### src/rtl/wb_dbg_pkg.sv
// Shared command/response codes and FSM state encoding for the Wishbone debug master.
package wb_dbg_pkg;

    localparam logic [7:0] CMD_WR  = 8'h01;
    localparam logic [7:0] CMD_RD  = 8'h02;
    localparam logic [7:0] RSP_OK  = 8'hAA;
    localparam logic [7:0] RSP_ERR = 8'hEE;

    localparam logic [2:0] ENC_IDLE  = 3'd0;
    localparam logic [2:0] ENC_ADDR  = 3'd1;
    localparam logic [2:0] ENC_WDATA = 3'd2;
    localparam logic [2:0] ENC_BUS   = 3'd3;
    localparam logic [2:0] ENC_RESP  = 3'd4;

    typedef enum logic [2:0] {
        ST_IDLE  = ENC_IDLE,
        ST_ADDR  = ENC_ADDR,
        ST_WDATA = ENC_WDATA,
        ST_BUS   = ENC_BUS,
        ST_RESP  = ENC_RESP
    } state_e;

endpackage

### src/rtl/wb_dbg_txser.sv
// Word-to-byte serializer: loads up to four bytes and streams them MSB first over valid/ready.
module wb_dbg_txser (
    input  logic        clk,
    input  logic        rst,
    input  logic        load,
    input  logic [31:0] load_word,
    input  logic [2:0]  load_cnt,
    output logic [7:0]  tx_data,
    output logic        tx_valid,
    input  logic        tx_ready,
    output logic        tx_last
);
    logic [31:0] word_q, word_d;
    logic [2:0]  cnt_q, cnt_d;

    assign tx_data  = word_q[31:24];
    assign tx_valid = (cnt_q != 3'd0);
    assign tx_last  = (cnt_q == 3'd1);

    always_comb begin
        word_d = word_q;
        cnt_d  = cnt_q;
        if (load) begin
            word_d = load_word;
            cnt_d  = load_cnt;
        end else if (tx_valid && tx_ready) begin
            word_d = {word_q[23:0], 8'h00};
            cnt_d  = cnt_q - 3'd1;
        end
    end

    // NOTE: synchronous reset, so rst only appears inside the clocked branch, never in the sensitivity list.
    always_ff @(posedge clk) begin
        if (rst) begin
            word_q <= '0;
            cnt_q  <= '0;
        end else begin
            word_q <= word_d;
            cnt_q  <= cnt_d;
        end
    end

endmodule

### src/rtl/wb_dbg_master.sv
// Byte-stream command parser that runs single 32-bit Wishbone cycles and returns status or read data.
module wb_dbg_master
    import wb_dbg_pkg::*;
#(
    parameter int timeout_cycles = 1024,
    parameter int tmo_width      = 11
) (
    input  logic        clk,
    input  logic        rst,
    input  logic [7:0]  rx_data,
    input  logic        rx_valid,
    output logic [7:0]  tx_data,
    output logic        tx_valid,
    input  logic        tx_ready,
    output logic [31:0] wb_adr_o,
    output logic [31:0] wb_dat_o,
    input  logic [31:0] wb_dat_i,
    output logic [3:0]  wb_sel_o,
    output logic        wb_we_o,
    output logic        wb_cyc_o,
    output logic        wb_stb_o,
    input  logic        wb_ack_i,
    input  logic        wb_err_i,
    input  logic        wb_rty_i,
    output logic        busy
);
    localparam logic [tmo_width-1:0] TMO_LAST = tmo_width'(timeout_cycles - 1);

    state_e               state_q, state_d;
    logic [1:0]           byte_q, byte_d;
    logic [31:0]          adr_q, adr_d;
    logic [31:0]          dat_q, dat_d;
    logic                 we_q, we_d;
    logic [tmo_width-1:0] tmo_q, tmo_d;

    logic        load;
    logic [31:0] load_word;
    logic [2:0]  load_cnt;
    logic        tx_last;

    assign wb_cyc_o = (state_q == ST_BUS);
    assign wb_stb_o = wb_cyc_o;
    assign wb_sel_o = wb_cyc_o ? 4'hF : 4'h0;
    assign wb_adr_o = adr_q;
    assign wb_dat_o = dat_q;
    assign wb_we_o  = we_q;
    assign busy     = (state_q != ST_IDLE);

    // NOTE: every output of this block gets a default first, so no path leaves a signal unassigned and no latch is inferred.
    always_comb begin
        state_d   = state_q;
        byte_d    = byte_q;
        adr_d     = adr_q;
        dat_d     = dat_q;
        we_d      = we_q;
        tmo_d     = tmo_q;
        load      = 1'b0;
        load_word = '0;
        load_cnt  = '0;
        unique case (state_q)
            ST_IDLE: begin
                if (rx_valid && (rx_data == CMD_WR || rx_data == CMD_RD)) begin
                    we_d    = (rx_data == CMD_WR);
                    byte_d  = 2'd0;
                    state_d = ST_ADDR;
                end
            end
            ST_ADDR: begin
                if (rx_valid) begin
                    adr_d  = {adr_q[23:0], rx_data};
                    byte_d = byte_q + 2'd1;
                    if (byte_q == 2'd3) begin
                        tmo_d   = '0;
                        state_d = we_q ? ST_WDATA : ST_BUS;
                    end
                end
            end
            ST_WDATA: begin
                if (rx_valid) begin
                    dat_d  = {dat_q[23:0], rx_data};
                    byte_d = byte_q + 2'd1;
                    if (byte_q == 2'd3) begin
                        tmo_d   = '0;
                        state_d = ST_BUS;
                    end
                end
            end
            ST_BUS: begin
                tmo_d = tmo_q + 1'b1;
                // Retry is reported as an error; error wins over a simultaneous ack.
                if (wb_err_i || wb_rty_i) begin
                    load      = 1'b1;
                    load_word = {RSP_ERR, 24'h0};
                    load_cnt  = 3'd1;
                    state_d   = ST_RESP;
                end else if (wb_ack_i) begin
                    load      = 1'b1;
                    load_word = we_q ? {RSP_OK, 24'h0} : wb_dat_i;
                    load_cnt  = we_q ? 3'd1 : 3'd4;
                    state_d   = ST_RESP;
                end else if (tmo_q == TMO_LAST) begin
                    load      = 1'b1;
                    load_word = {RSP_ERR, 24'h0};
                    load_cnt  = 3'd1;
                    state_d   = ST_RESP;
                end
            end
            ST_RESP: begin
                if (tx_valid && tx_ready && tx_last) state_d = ST_IDLE;
            end
            default: state_d = ST_IDLE;
        endcase
    end

    // NOTE: state registers use non-blocking assignments so every flop samples the pre-edge value of its neighbours.
    always_ff @(posedge clk) begin
        if (rst) begin
            state_q <= ST_IDLE;
            byte_q  <= '0;
            adr_q   <= '0;
            dat_q   <= '0;
            we_q    <= 1'b0;
            tmo_q   <= '0;
        end else begin
            state_q <= state_d;
            byte_q  <= byte_d;
            adr_q   <= adr_d;
            dat_q   <= dat_d;
            we_q    <= we_d;
            tmo_q   <= tmo_d;
        end
    end

    wb_dbg_txser u_txser (
        .clk       (clk),
        .rst       (rst),
        .load      (load),
        .load_word (load_word),
        .load_cnt  (load_cnt),
        .tx_data   (tx_data),
        .tx_valid  (tx_valid),
        .tx_ready  (tx_ready),
        .tx_last   (tx_last)
    );

endmodule

### config.mk
export PLATFORM = asap7
export DESIGN_NAME = wb_dbg_master
export DESIGN_NICKNAME = d
export VERILOG_FILES = /design/src/rtl/wb_dbg_pkg.sv /design/src/rtl/wb_dbg_txser.sv /design/src/rtl/wb_dbg_master.sv
export SDC_FILE = /design/constraint.sdc
export NUM_CORES = 1
export LEC_CHECK = 0
export ABC_CLOCK_PERIOD_IN_PS = 245
export BUFFER_PORTS_ARGS = -buffer_cell BUFx2_ASAP7_75t_R
export CORE_ASPECT_RATIO = 1.75
export CORE_UTILIZATION = 50
export CORNER = TC
export CTS_CLUSTER_SIZE = 8
export DETAILED_ROUTE_END_ITERATION = 8
export MAX_ROUTING_LAYER = M5
export PLACE_DENSITY = 0.82
export SKIP_CTS_REPAIR_TIMING = 1
export SYNTH_ARGS = -nofsm -noshare
export SYNTH_HDL_FRONTEND = slang
export SYNTH_SLANG_ARGS = --single-unit
### constraint.sdc
# times in ps, capacitances in fF
create_clock -name clk -period 245 [get_ports clk]
set_input_delay 12.25 -clock clk [delete_from_list [all_inputs] [get_ports clk]]
set_output_delay 12.25 -clock clk [all_outputs]
set_load 5 [all_outputs]
==> impl_metrics.csv, run 1 <==
group,metric,value,unit
global_routing,grtUsageTotal,12.8,%
timing,final.min_clock_period,276,ps
run,cap_violations,0,
timing,final.period_utilization,113,%
setup_path,r2r-start,"state_q[0]$_SDFFE_PP0P_",
setup_path,crit_type,"flip-flop to flip-flop",
clock_network,clk_latency,83,ps
route,drtPass1Iterations,4,
min_path,hp-start,"rx_data[0]",
outcome,status,"finished, violations left",
clock_network,cts.root.buffer_cell,"BUFx4",
clock_network,cts_tree,"built",
clock_network,htree_levels,4,
route,vias,7034,
min_path,whs_endpoint,"wb_we_o$_SDFFE_PP0P_",
timing,setup_violations,88,
floorplan,start_util,51.3,%
timing,max_slew_margin,66.9,%
synthesis,synth-compound-area-share,25.0,%
setup_path,endpoint_kind,"flip-flop",
synthesis,synth.distinct_cells,36,
floorplan,dieWidth,11.6,um
synthesis,ys_ff_latch,116,
floorplan,die_area,217,sq um
final_layout,layout_common_cells,"226 x BUFx2, 114 x DFFHQNx1, 93 x INVx1, 82 x NAND2x1, 73 x OA211x2",
setup_path,r2r_cells,6,
timing,whs,3.54,ps
synthesis,synth.avg_cell_area,0.126,sq um
timing,maxSlewViolCount,0,
route,post_drt_via_cell_ratio,6.70,
global_routing,grt_pass1_vias,6000,
synthesis,synthFlopType,"DFFHQNx1",
setup_path,required,319,ps
route,wl_m4,174,um
clock_network,cts_inserted_buffers,17,
synthesis,syn_inst,638,
final_layout,final_common_cell,"BUFx2",
min_path,hold_path_class,"input pin to flip-flop",
power_and_ir_drop,ir_drop,10600,uV
power_and_ir_drop,intPower,1.79,mW
power_and_ir_drop,leakage,120,nW
setup_path,crit_fanout,5,
timing,worstMarginPinSlew,106,ps
placed_design,portBuffers,127,
floorplan,core_area,157,sq um
synthesis,seq_area_frac_synth,42.1,%
timing,finalWorstSetupSlack,-30.7,ps
placed_design,place_area,94.1,sq um
synthesis,synthArstFlopShare,0,%
min_path,min_path_cells,5,
route,drc,0,
setup_path,cp-start-kind,"flip-flop",
setup_path,reg2reg_slack,-31,ps
route,wl_per_cell,2.07,um
final_layout,fin_area,113,sq um
power_and_ir_drop,clockPowerShare,26.1,%
timing,max_freq,3630,MHz
power_and_ir_drop,p_seq_share,33.4,%
synthesis,synth_adder_area_share,0,%
timing,finalHoldViolations,0,
route,postRouteAntennaNets,0,
placed_design,gp_congestion,0.617,
global_routing,grt_max_degree,47,
timing,skew,5.22,ps
synthesis,synthXorXnorAreaFrac,1.40,%
final_layout,area_growth,41.2,%
floorplan,num_rows,61,
synthesis,synth_area,80.3,sq um
synthesis,syn_nets,685,
route,drt_iter0_drc,172,
final_layout,nets,963,
power_and_ir_drop,swShare,34.4,%
timing,rsz0062_at_grt,"true",
route,route.m3.wl,1250,um
outcome,failed_checks,"negative setup slack",
clock_network,cts_sinks,116,
floorplan,io_pins,128,
placed_design,place_hpwl,1300,um
synthesis,synth_simple_gate_area_share,21.1,%
floorplan,die_y,18.8,um
route,wl,2180,um
power_and_ir_drop,combPwrFrac,40.6,%
final_layout,n_antenna_cell,0,
clock_network,cts_max_path_buffers,2,
setup_path,crit_arrival,350,ps
synthesis,yosysWarnings,1,
final_layout,drive_gt1_share,52.2,%
power_and_ir_drop,power-per-cell-area,24000,nW/um^2
global_routing,overflow,0,
setup_path,r2r-end,"state_q[1]$_SDFFE_PP0P_",
power_and_ir_drop,switchingPower,0.935,mW
global_routing,grt_pass1_wl,2790,um
clock_network,path_clk_slew,14,ps
timing,fin_setup_tns,-1194,ps
route,wirelength_m2,671,um
synthesis,synth_comb_area_leader,"compound AO/OA/AOI/OAI gates",
[per-layer routing]
layer | global-route usage [%] | vias up | part of all wire [%]
M1 | - | 2688 | -
M2 | 18.7 | 3768 | 31
M3 | 22.4 | 485 | 57
M4 | 2.81 | 93 | 8.0
M5 | 3.46 | 0 | 3.8
M6 | - | 0 | 0
M7 | - | - | 0
[metrics by stage]
| step | utilization (%) | std cells | power, mW | setup WS [ps] |
|---|---|---|---|---|
| 2_1_floorplan | - | 638 | 1.64 | -24.6 |
| 3_3_place_gp | 60.1 | 882 | 1.85 | -15.6 |
| 3_5_place_dp | 60.1 | 882 | 1.87 | -20.8 |
| 4_1_cts | 63.8 | 913 | 2.56 | -51.0 |
| 5_1_grt | 72.4 | 1050 | 2.78 | -34.9 |
| 6_report | 72.4 | 1050 | 2.72 | -30.7 |
[Yosys cell counts (3+ instances only)]
| cell | n | area [sq um] |
|---|---|---|
| AND2x2 | 12 | 1.05 |
| XNOR2x2 | 6 | 0.962 |
| BUFx2 | 43 | 3.13 |
| OR2x2 | 22 | 1.92 |
| OR4x1 | 6 | 0.612 |
| BUFx6f | 3 | 0.437 |
| OR5x1 | 4 | 0.467 |
| AO21x1 | 68 | 5.95 |
| DFFHQNx1 | 116 | 33.8 |
| AND3x1 | 12 | 1.05 |
| AND4x1 | 8 | 0.816 |
| AOI21x1 | 20 | 2.33 |
| NOR2x1 | 19 | 1.66 |
| OR3x1 | 5 | 0.437 |
| NAND3x1 | 3 | 0.481 |
| OA21x2 | 4 | 0.408 |
| BUFx3 | 6 | 0.525 |
| INVx1 | 96 | 4.20 |
| OA211x2 | 73 | 8.51 |
| AO32x1 | 10 | 1.17 |
| NAND2x1 | 83 | 7.26 |
[final cells by class]
| type | instances | area (sq um) |
|---|---|---|
| fill | 665 | 43.2 |
| multi-input combinational | 376 | 39.4 |
| sequential | 116 | 33.9 |
| timing repair buffer | 308 | 26.4 |
| clock buffer | 24 | 5.13 |
| inverter | 97 | 4.33 |
| tap | 122 | 3.56 |
| clock inverter | 7 | 0.642 |
[power groups by stage]
stage                     clock network (mW)  logic (mW)  registers [mW]
after floorplan                            0       0.737           0.904
after global placement                     0       0.929           0.919
after detailed placement                   0       0.942           0.923
after CTS                              0.706       0.948           0.905
after global routing                   0.727        1.14           0.914
final                                  0.709        1.11           0.908
[flip-flops by register name (all words and copies together), names as in the netlist]
signal	count
byte_q	2
state_q	3
tmo_q	11
u_txser.cnt_q	3
u_txser.word_q	32
wb_adr_o	32
wb_dat_o	32
wb_we_o	1
[cell families after synthesis]
| kind of cell | count (synthesis) |
|---|---|
| flip-flops | 116 |
| AO/OA/AOI/OAI | 185 |
| AND/OR/NAND/NOR | 181 |
| buffers and inverters | 149 |
| XOR/XNOR | 7 |
[worst max-delay path by stage]
stage | slack, ps | cells past startpoint | to | startpoint
after global placement | -16 | 5 | u_txser.word_q[20]$_SDFFE_PP0P_ | tmo_q[9]$_SDFFE_PP0P_
after CTS | -51 | 5 | wb_sel_o[0] | state_q[0]$_SDFFE_PP0P_
after floorplan | -25 | 8 | u_txser.cnt_q[2]$_SDFFE_PP0P_ | state_q[1]$_SDFFE_PP0P_
after detailed placement | -21 | 5 | u_txser.word_q[16]$_SDFFE_PP0P_ | tmo_q[9]$_SDFFE_PP0P_
final | -31 | 6 | state_q[1]$_SDFFE_PP0P_ | state_q[0]$_SDFFE_PP0P_
after global routing | -35 | 6 | u_txser.word_q[3]$_SDFFE_PP0P_ | tmo_q[4]$_SDFFE_PP0P_
[critical path, cell delays in order, from the launching register on]
cell and delay (ps):
DFFHQNx2 75, BUFx3 28, XOR2x2 29, AND2x4 20, AO222x2 50, OR2x2 32
OA211x2 33
No activity file was read; power rests on OpenSTA's default activity.
==> run 2, diff against run 1 <==
==> constraint.sdc (replaced) <==
# times in ps, capacitances in fF
create_clock -name clk -period 245 [get_ports clk]
set_input_delay 24.5 -clock clk [delete_from_list [all_inputs] [get_ports clk]]
set_output_delay 24.5 -clock clk [all_outputs]
set_load 5 [all_outputs]
==> impl_metrics.csv, run 2 (same netlist as run 1, synthesis figures left out) <==
group,metric,value,unit
power_and_ir_drop,ir_drop,12000,uV
min_path,hold_path_class,"input pin to flip-flop",
route,drc,0,
final_layout,drive_gt1_share,52.7,%
setup_path,critPathTopFamily,"simple AND/OR/NAND/NOR gates",
power_and_ir_drop,p_total,2.78,mW
timing,finalWorstSetupSlack,-37.2,ps
final_layout,final_common_cell,"BUFx2",
setup_path,cp_slowest_cell,"DFFHQNx2",
timing,final.min_clock_period,282,ps
power_and_ir_drop,leakage,122,nW
setup_path,endpoint_kind,"flip-flop",
timing,rsz0062_at_grt,"true",
outcome,failed_checks,"negative setup slack",
clock_network,cts_max_path_buffers,2,
min_path,hp-start,"wb_dat_i[23]",
outcome,status,"finished, violations left",
final_layout,area_growth,42.0,%
floorplan,dieWidth,11.6,um
setup_path,path_cells,"NOR2x2, NAND2x2, INVx4, BUFx3, AND4x2, BUFx3, BUFx6f, NAND2x1, AOI21x1",
route,wirelength_m2,662,um
clock_network,path_clk_slew,15,ps
clock_network,cts_inserted_buffers,17,
clock_network,clk_latency,85,ps
global_routing,grtUsageTotal,12.7,%
placed_design,place_hpwl,1320,um
setup_path,r2r-end,"u_txser.word_q[19]$_SDFFE_PP0P_",
floorplan,core_area,157,sq um
timing,maxSlewViolCount,0,
run,cap_violations,0,
clock_network,cts_tree,"built",
timing,fin_setup_tns,-1438,ps
final_layout,final-instance-count-excl-fill,1038,
route,drt_iter0_drc,188,
global_routing,grt_pass1_vias,5956,
timing,worstMarginPinSlew,78.2,ps
route,postRouteAntennaNets,0,
setup_path,cp-start-kind,"flip-flop",
placed_design,gp_congestion,0.600,
setup_path,crit_type,"flip-flop to flip-flop",
timing,setup_violations,89,
route,wl,2190,um
route,drtPass1Iterations,4,
route,post_drt_via_cell_ratio,6.65,
setup_path,critPathLaunch,"state_q[0]$_SDFFE_PP0P_",
clock_network,cts_sinks,116,
min_path,min_path_cells,5,
route,route.m3.wl,1230,um
setup_path,crit_top_cell,"BUFx3",
clock_network,cts.root.buffer_cell,"BUFx4",
setup_path,required,312,ps
floorplan,start_util,51.3,%
global_routing,grt_pass1_wl,2770,um
power_and_ir_drop,power-per-cell-area,24400,nW/um^2
setup_path,critPathMaxStageDelay,74,ps
floorplan,io_pins,128,
min_path,whs_endpoint,"u_txser.word_q[23]$_SDFFE_PP0P_",
route,wl_per_cell,2.11,um
timing,max_slew_margin,75.6,%
floorplan,num_rows,61,
timing,finalHoldViolations,0,
setup_path,reg2reg_slack,-37,ps
clock_network,htree_levels,4,
placed_design,portBuffers,127,
route,vias,6905,
final_layout,layout_common_cells,"208 x BUFx2, 113 x DFFHQNx1, 93 x INVx1, 73 x OA211x2, 70 x NAND2x1",
setup_path,crit_arrival,349,ps
timing,max_freq,3540,MHz
timing,whs,3.57,ps
final_layout,n_antenna_cell,0,
global_routing,overflow,0,
timing,skew,7.23,ps
setup_path,r2r_cells,9,
final_layout,nets,950,
floorplan,die_area,217,sq um
route,wl_m4,174,um
setup_path,crit_fanout,5,
timing,final.period_utilization,115,%
placed_design,dp_cells,884,
floorplan,die_y,18.8,um
setup_path,r2r-start,"state_q[0]$_SDFFE_PP0P_",
setup_path,path_buf_inv,4,
global_routing,grt_max_degree,58,
==> run 2: cell types whose count changed in the layout (fill, tap and decap cells not counted), moves of 4 or more <==
cell     previous run  this run
NAND2x2             3        15
NAND2x1            82        70
AND2x4              7         3
BUFx3              47        52
BUFx2             226       208
==> run 2: cell type report <==
class / instances / area (sq um)
Timing Repair Buffer: 298 / 26.4
Clock buffer: 24 / 5.41
Fill cell: 659 / 42.5
Sequential cell: 116 / 33.9
Clock inverter: 8 / 1.04
Multi-Input combinational cell: 373 / 39.4
Inverter: 97 / 4.33
Tap cell: 122 / 3.56
==> run 2: report_power, final <==
group | leakage [nW] | switching, mW | internal, mW
Sequential | 25.9 | 0.100 | 0.806
Combinational | 86.9 | 0.577 | 0.535
Clock | 9.27 | 0.274 | 0.485
Total | 122 | 0.951 | 1.83
==> run 2: routing by layer <==
metal / GRT usage, % / vias to the layer above / share of wire (%)
M1: - / 2661 / -
M2: 18.3 / 3657 / 30
M3: 22.8 / 482 / 56
M4: 2.77 / 105 / 8.0
M5: 3.18 / 0 / 5.4
M6: - / 0 / 0
M7: - / - / 0
==> run 2: how the worst max path moves through the flow <==
stage	end	slack, ps	depth (start not counted)
global route	wb_sel_o[1]	-44	5
CTS	wb_sel_o[0]	-66	5
finish	u_txser.word_q[19]$_SDFFE_PP0P_	-37	9
floorplan	u_txser.cnt_q[2]$_SDFFE_PP0P_	-25	8
global placement	u_txser.word_q[16]$_SDFFE_PP0P_	-14	5
detailed placement	u_txser.word_q[20]$_SDFFE_PP0P_	-20	5
==> run 2: worst reg2reg max path: stages, from the launching register on <==
cell      delay (ps)
DFFHQNx2          74
NOR2x2            23
NAND2x2           17
INVx4             12
BUFx3             19
AND4x2            49
BUFx3             26
BUFx6f            20
NAND2x1           14
AOI21x1           13
==> run 2: per-stage QoR <==
stage | utilization [%] | cell area (sq um) | setup WS, ps
final | 72.8 | 114 | -37.2
after global routing | 72.8 | 114 | -44.4
after CTS | 64.5 | 101 | -66.2
after detailed placement | 60.4 | 94.5 | -19.7
after global placement | 60.4 | 94.5 | -13.9
after floorplan | - | 80.5 | -24.6
==> run 3, diff against run 2 <==
- REMOVE_ABC_BUFFERS: default -> 1
==> impl_metrics.csv, run 3 (same netlist as run 1, synthesis figures left out) <==
group,metric,value,unit
setup_path,required,319,ps
floorplan,dieWidth,11.6,um
final_layout,seqCellArea,33.9,sq um
power_and_ir_drop,p_total,2.73,mW
clock_network,htree_levels,4,
placed_design,dp_cells,892,
min_path,hp-start,"wb_dat_i[20]",
run,cap_violations,0,
timing,final.min_clock_period,282,ps
floorplan,num_rows,61,
final_layout,layout_common_cells,"204 x BUFx2, 114 x DFFHQNx1, 92 x INVx1, 76 x NAND2x1, 73 x OA211x2",
power_and_ir_drop,ir_drop,12000,uV
timing,rsz0062_at_grt,"true",
power_and_ir_drop,power-per-cell-area,24100,nW/um^2
final_layout,final_common_cell,"BUFx2",
floorplan,start_util,51.3,%
timing,max_slew_margin,76.3,%
final_layout,fin_util,72.3,%
clock_network,cts_max_path_buffers,2,
setup_path,crit_arrival,356,ps
timing,setup_violations,119,
route,wl_per_cell,1.96,um
floorplan,io_pins,128,
outcome,failed_checks,"negative setup slack",
final_layout,area_growth,41.0,%
global_routing,grt_pass1_vias,5967,
setup_path,r2r-start,"state_q[0]$_SDFFE_PP0P_",
global_routing,grtUsageTotal,12.6,%
final_layout,final.fill_count,638,
route,drc,0,
setup_path,crit_fanout,8,
final_layout,nets,953,
route,wirelength_m2,639,um
route,wl_m4,193,um
floorplan,die_y,18.8,um
timing,finalHoldViolations,0,
timing,skew,5.42,ps
placed_design,gp_congestion,0.614,
clock_network,path_clk_slew,15,ps
setup_path,cp-start-kind,"flip-flop",
route,post_drt_via_cell_ratio,6.59,
power_and_ir_drop,leakage,120,nW
clock_network,cts_tree,"built",
global_routing,overflow,0,
clock_network,cts.root.buffer_cell,"BUFx4",
global_routing,grt_pass1_wl,2750,um
timing,fin_setup_tns,-1939,ps
clock_network,clk_latency,83,ps
route,postRouteAntennaNets,0,
min_path,hold_path_class,"input pin to flip-flop",
setup_path,critPathLaunch,"state_q[0]$_SDFFE_PP0P_",
global_routing,grt_max_degree,66,
outcome,status,"finished, violations left",
setup_path,crit_type,"flip-flop to flip-flop",
timing,max_freq,3540,MHz
setup_path,endpoint_kind,"flip-flop",
timing,maxSlewViolCount,0,
floorplan,die_area,217,sq um
timing,finalWorstSetupSlack,-37.4,ps
timing,worstMarginPinSlew,76.0,ps
route,drt_iter0_drc,139,
route,route.m3.wl,1130,um
final_layout,multi_input_area,39.0,sq um
route,drtPass1Iterations,4,
floorplan,core_area,157,sq um
final_layout,drive_gt1_share,52.2,%
clock_network,cts_sinks,116,
timing,final.period_utilization,115,%
final_layout,n_antenna_cell,0,
placed_design,portBuffers,127,
final_layout,final-instance-count-excl-fill,1040,
route,wl,2040,um
clock_network,cts_inserted_buffers,17,
route,vias,6853,
placed_design,place_hpwl,1290,um
-- run 3: cell count changes in the layout (fill, tap and decap cells not counted), sizes merged --
cell	previous run	this run
BUF	322	320
INV	104	108
-- run 3: critical path: stages, from the launching register on --
cell      delay (ps)
DFFHQNx1          64
BUFx6f            28
BUFx12f           19
BUFx6f            17
INVx3              6
AND4x2            44
BUFx6f            27
BUFx12f           23
NAND2x1            9
OA211x2           35
-- run 3: final timing paths --
path                                endpoint  slack, ps  cells after the start
max reg2reg        wb_adr_o[13]$_SDFFE_PP0P_        -37                      9
min          u_txser.word_q[20]$_SDFFE_PP0P_          1                      5
max                wb_adr_o[13]$_SDFFE_PP0P_        -37                      9
min reg2reg  u_txser.word_q[31]$_SDFFE_PP0P_         66                      2
-- run 3: final cells by class --
type | count | share of cell area, %
Multi-Input combinational cell | 373 | 34.4
Tap cell | 122 | 3.14
Sequential cell | 116 | 29.9
Inverter | 97 | 3.86
Clock buffer | 19 | 3.75
Clock inverter | 12 | 1.17
Timing Repair Buffer | 301 | 23.7
-- run 3: power breakdown --
part           leakage, nW  internal (mW)  switching, mW
combinational         86.6          0.578          0.588
sequential            25.8          0.805         0.0963
clock                 7.81          0.392          0.272
-- run 3: per-layer routing --
| layer | part of all wire, % | vias to the layer above | GRT usage, % |
|---|---|---|---|
| M7 | 0 | - | - |
| M6 | 0 | 0 | - |
| M5 | 3.5 | 0 | 3.03 |
| M4 | 9.5 | 85 | 2.55 |
| M3 | 56 | 482 | 22.1 |
| M2 | 31 | 3620 | 18.8 |
| M1 | - | 2666 | - |
-- run 3: through the flow --
stage | cell area [sq um] | hold WS, ps | setup WS, ps
floorplan | 76.2 | 19.2 | -167
global placement | 94.8 | 51.4 | -19.4
detailed placement | 94.8 | 51.9 | -22.8
CTS | 100 | -35.4 | -70.5
global route | 113 | -0.625 | -47.1
finish | 113 | 1.09 | -37.4
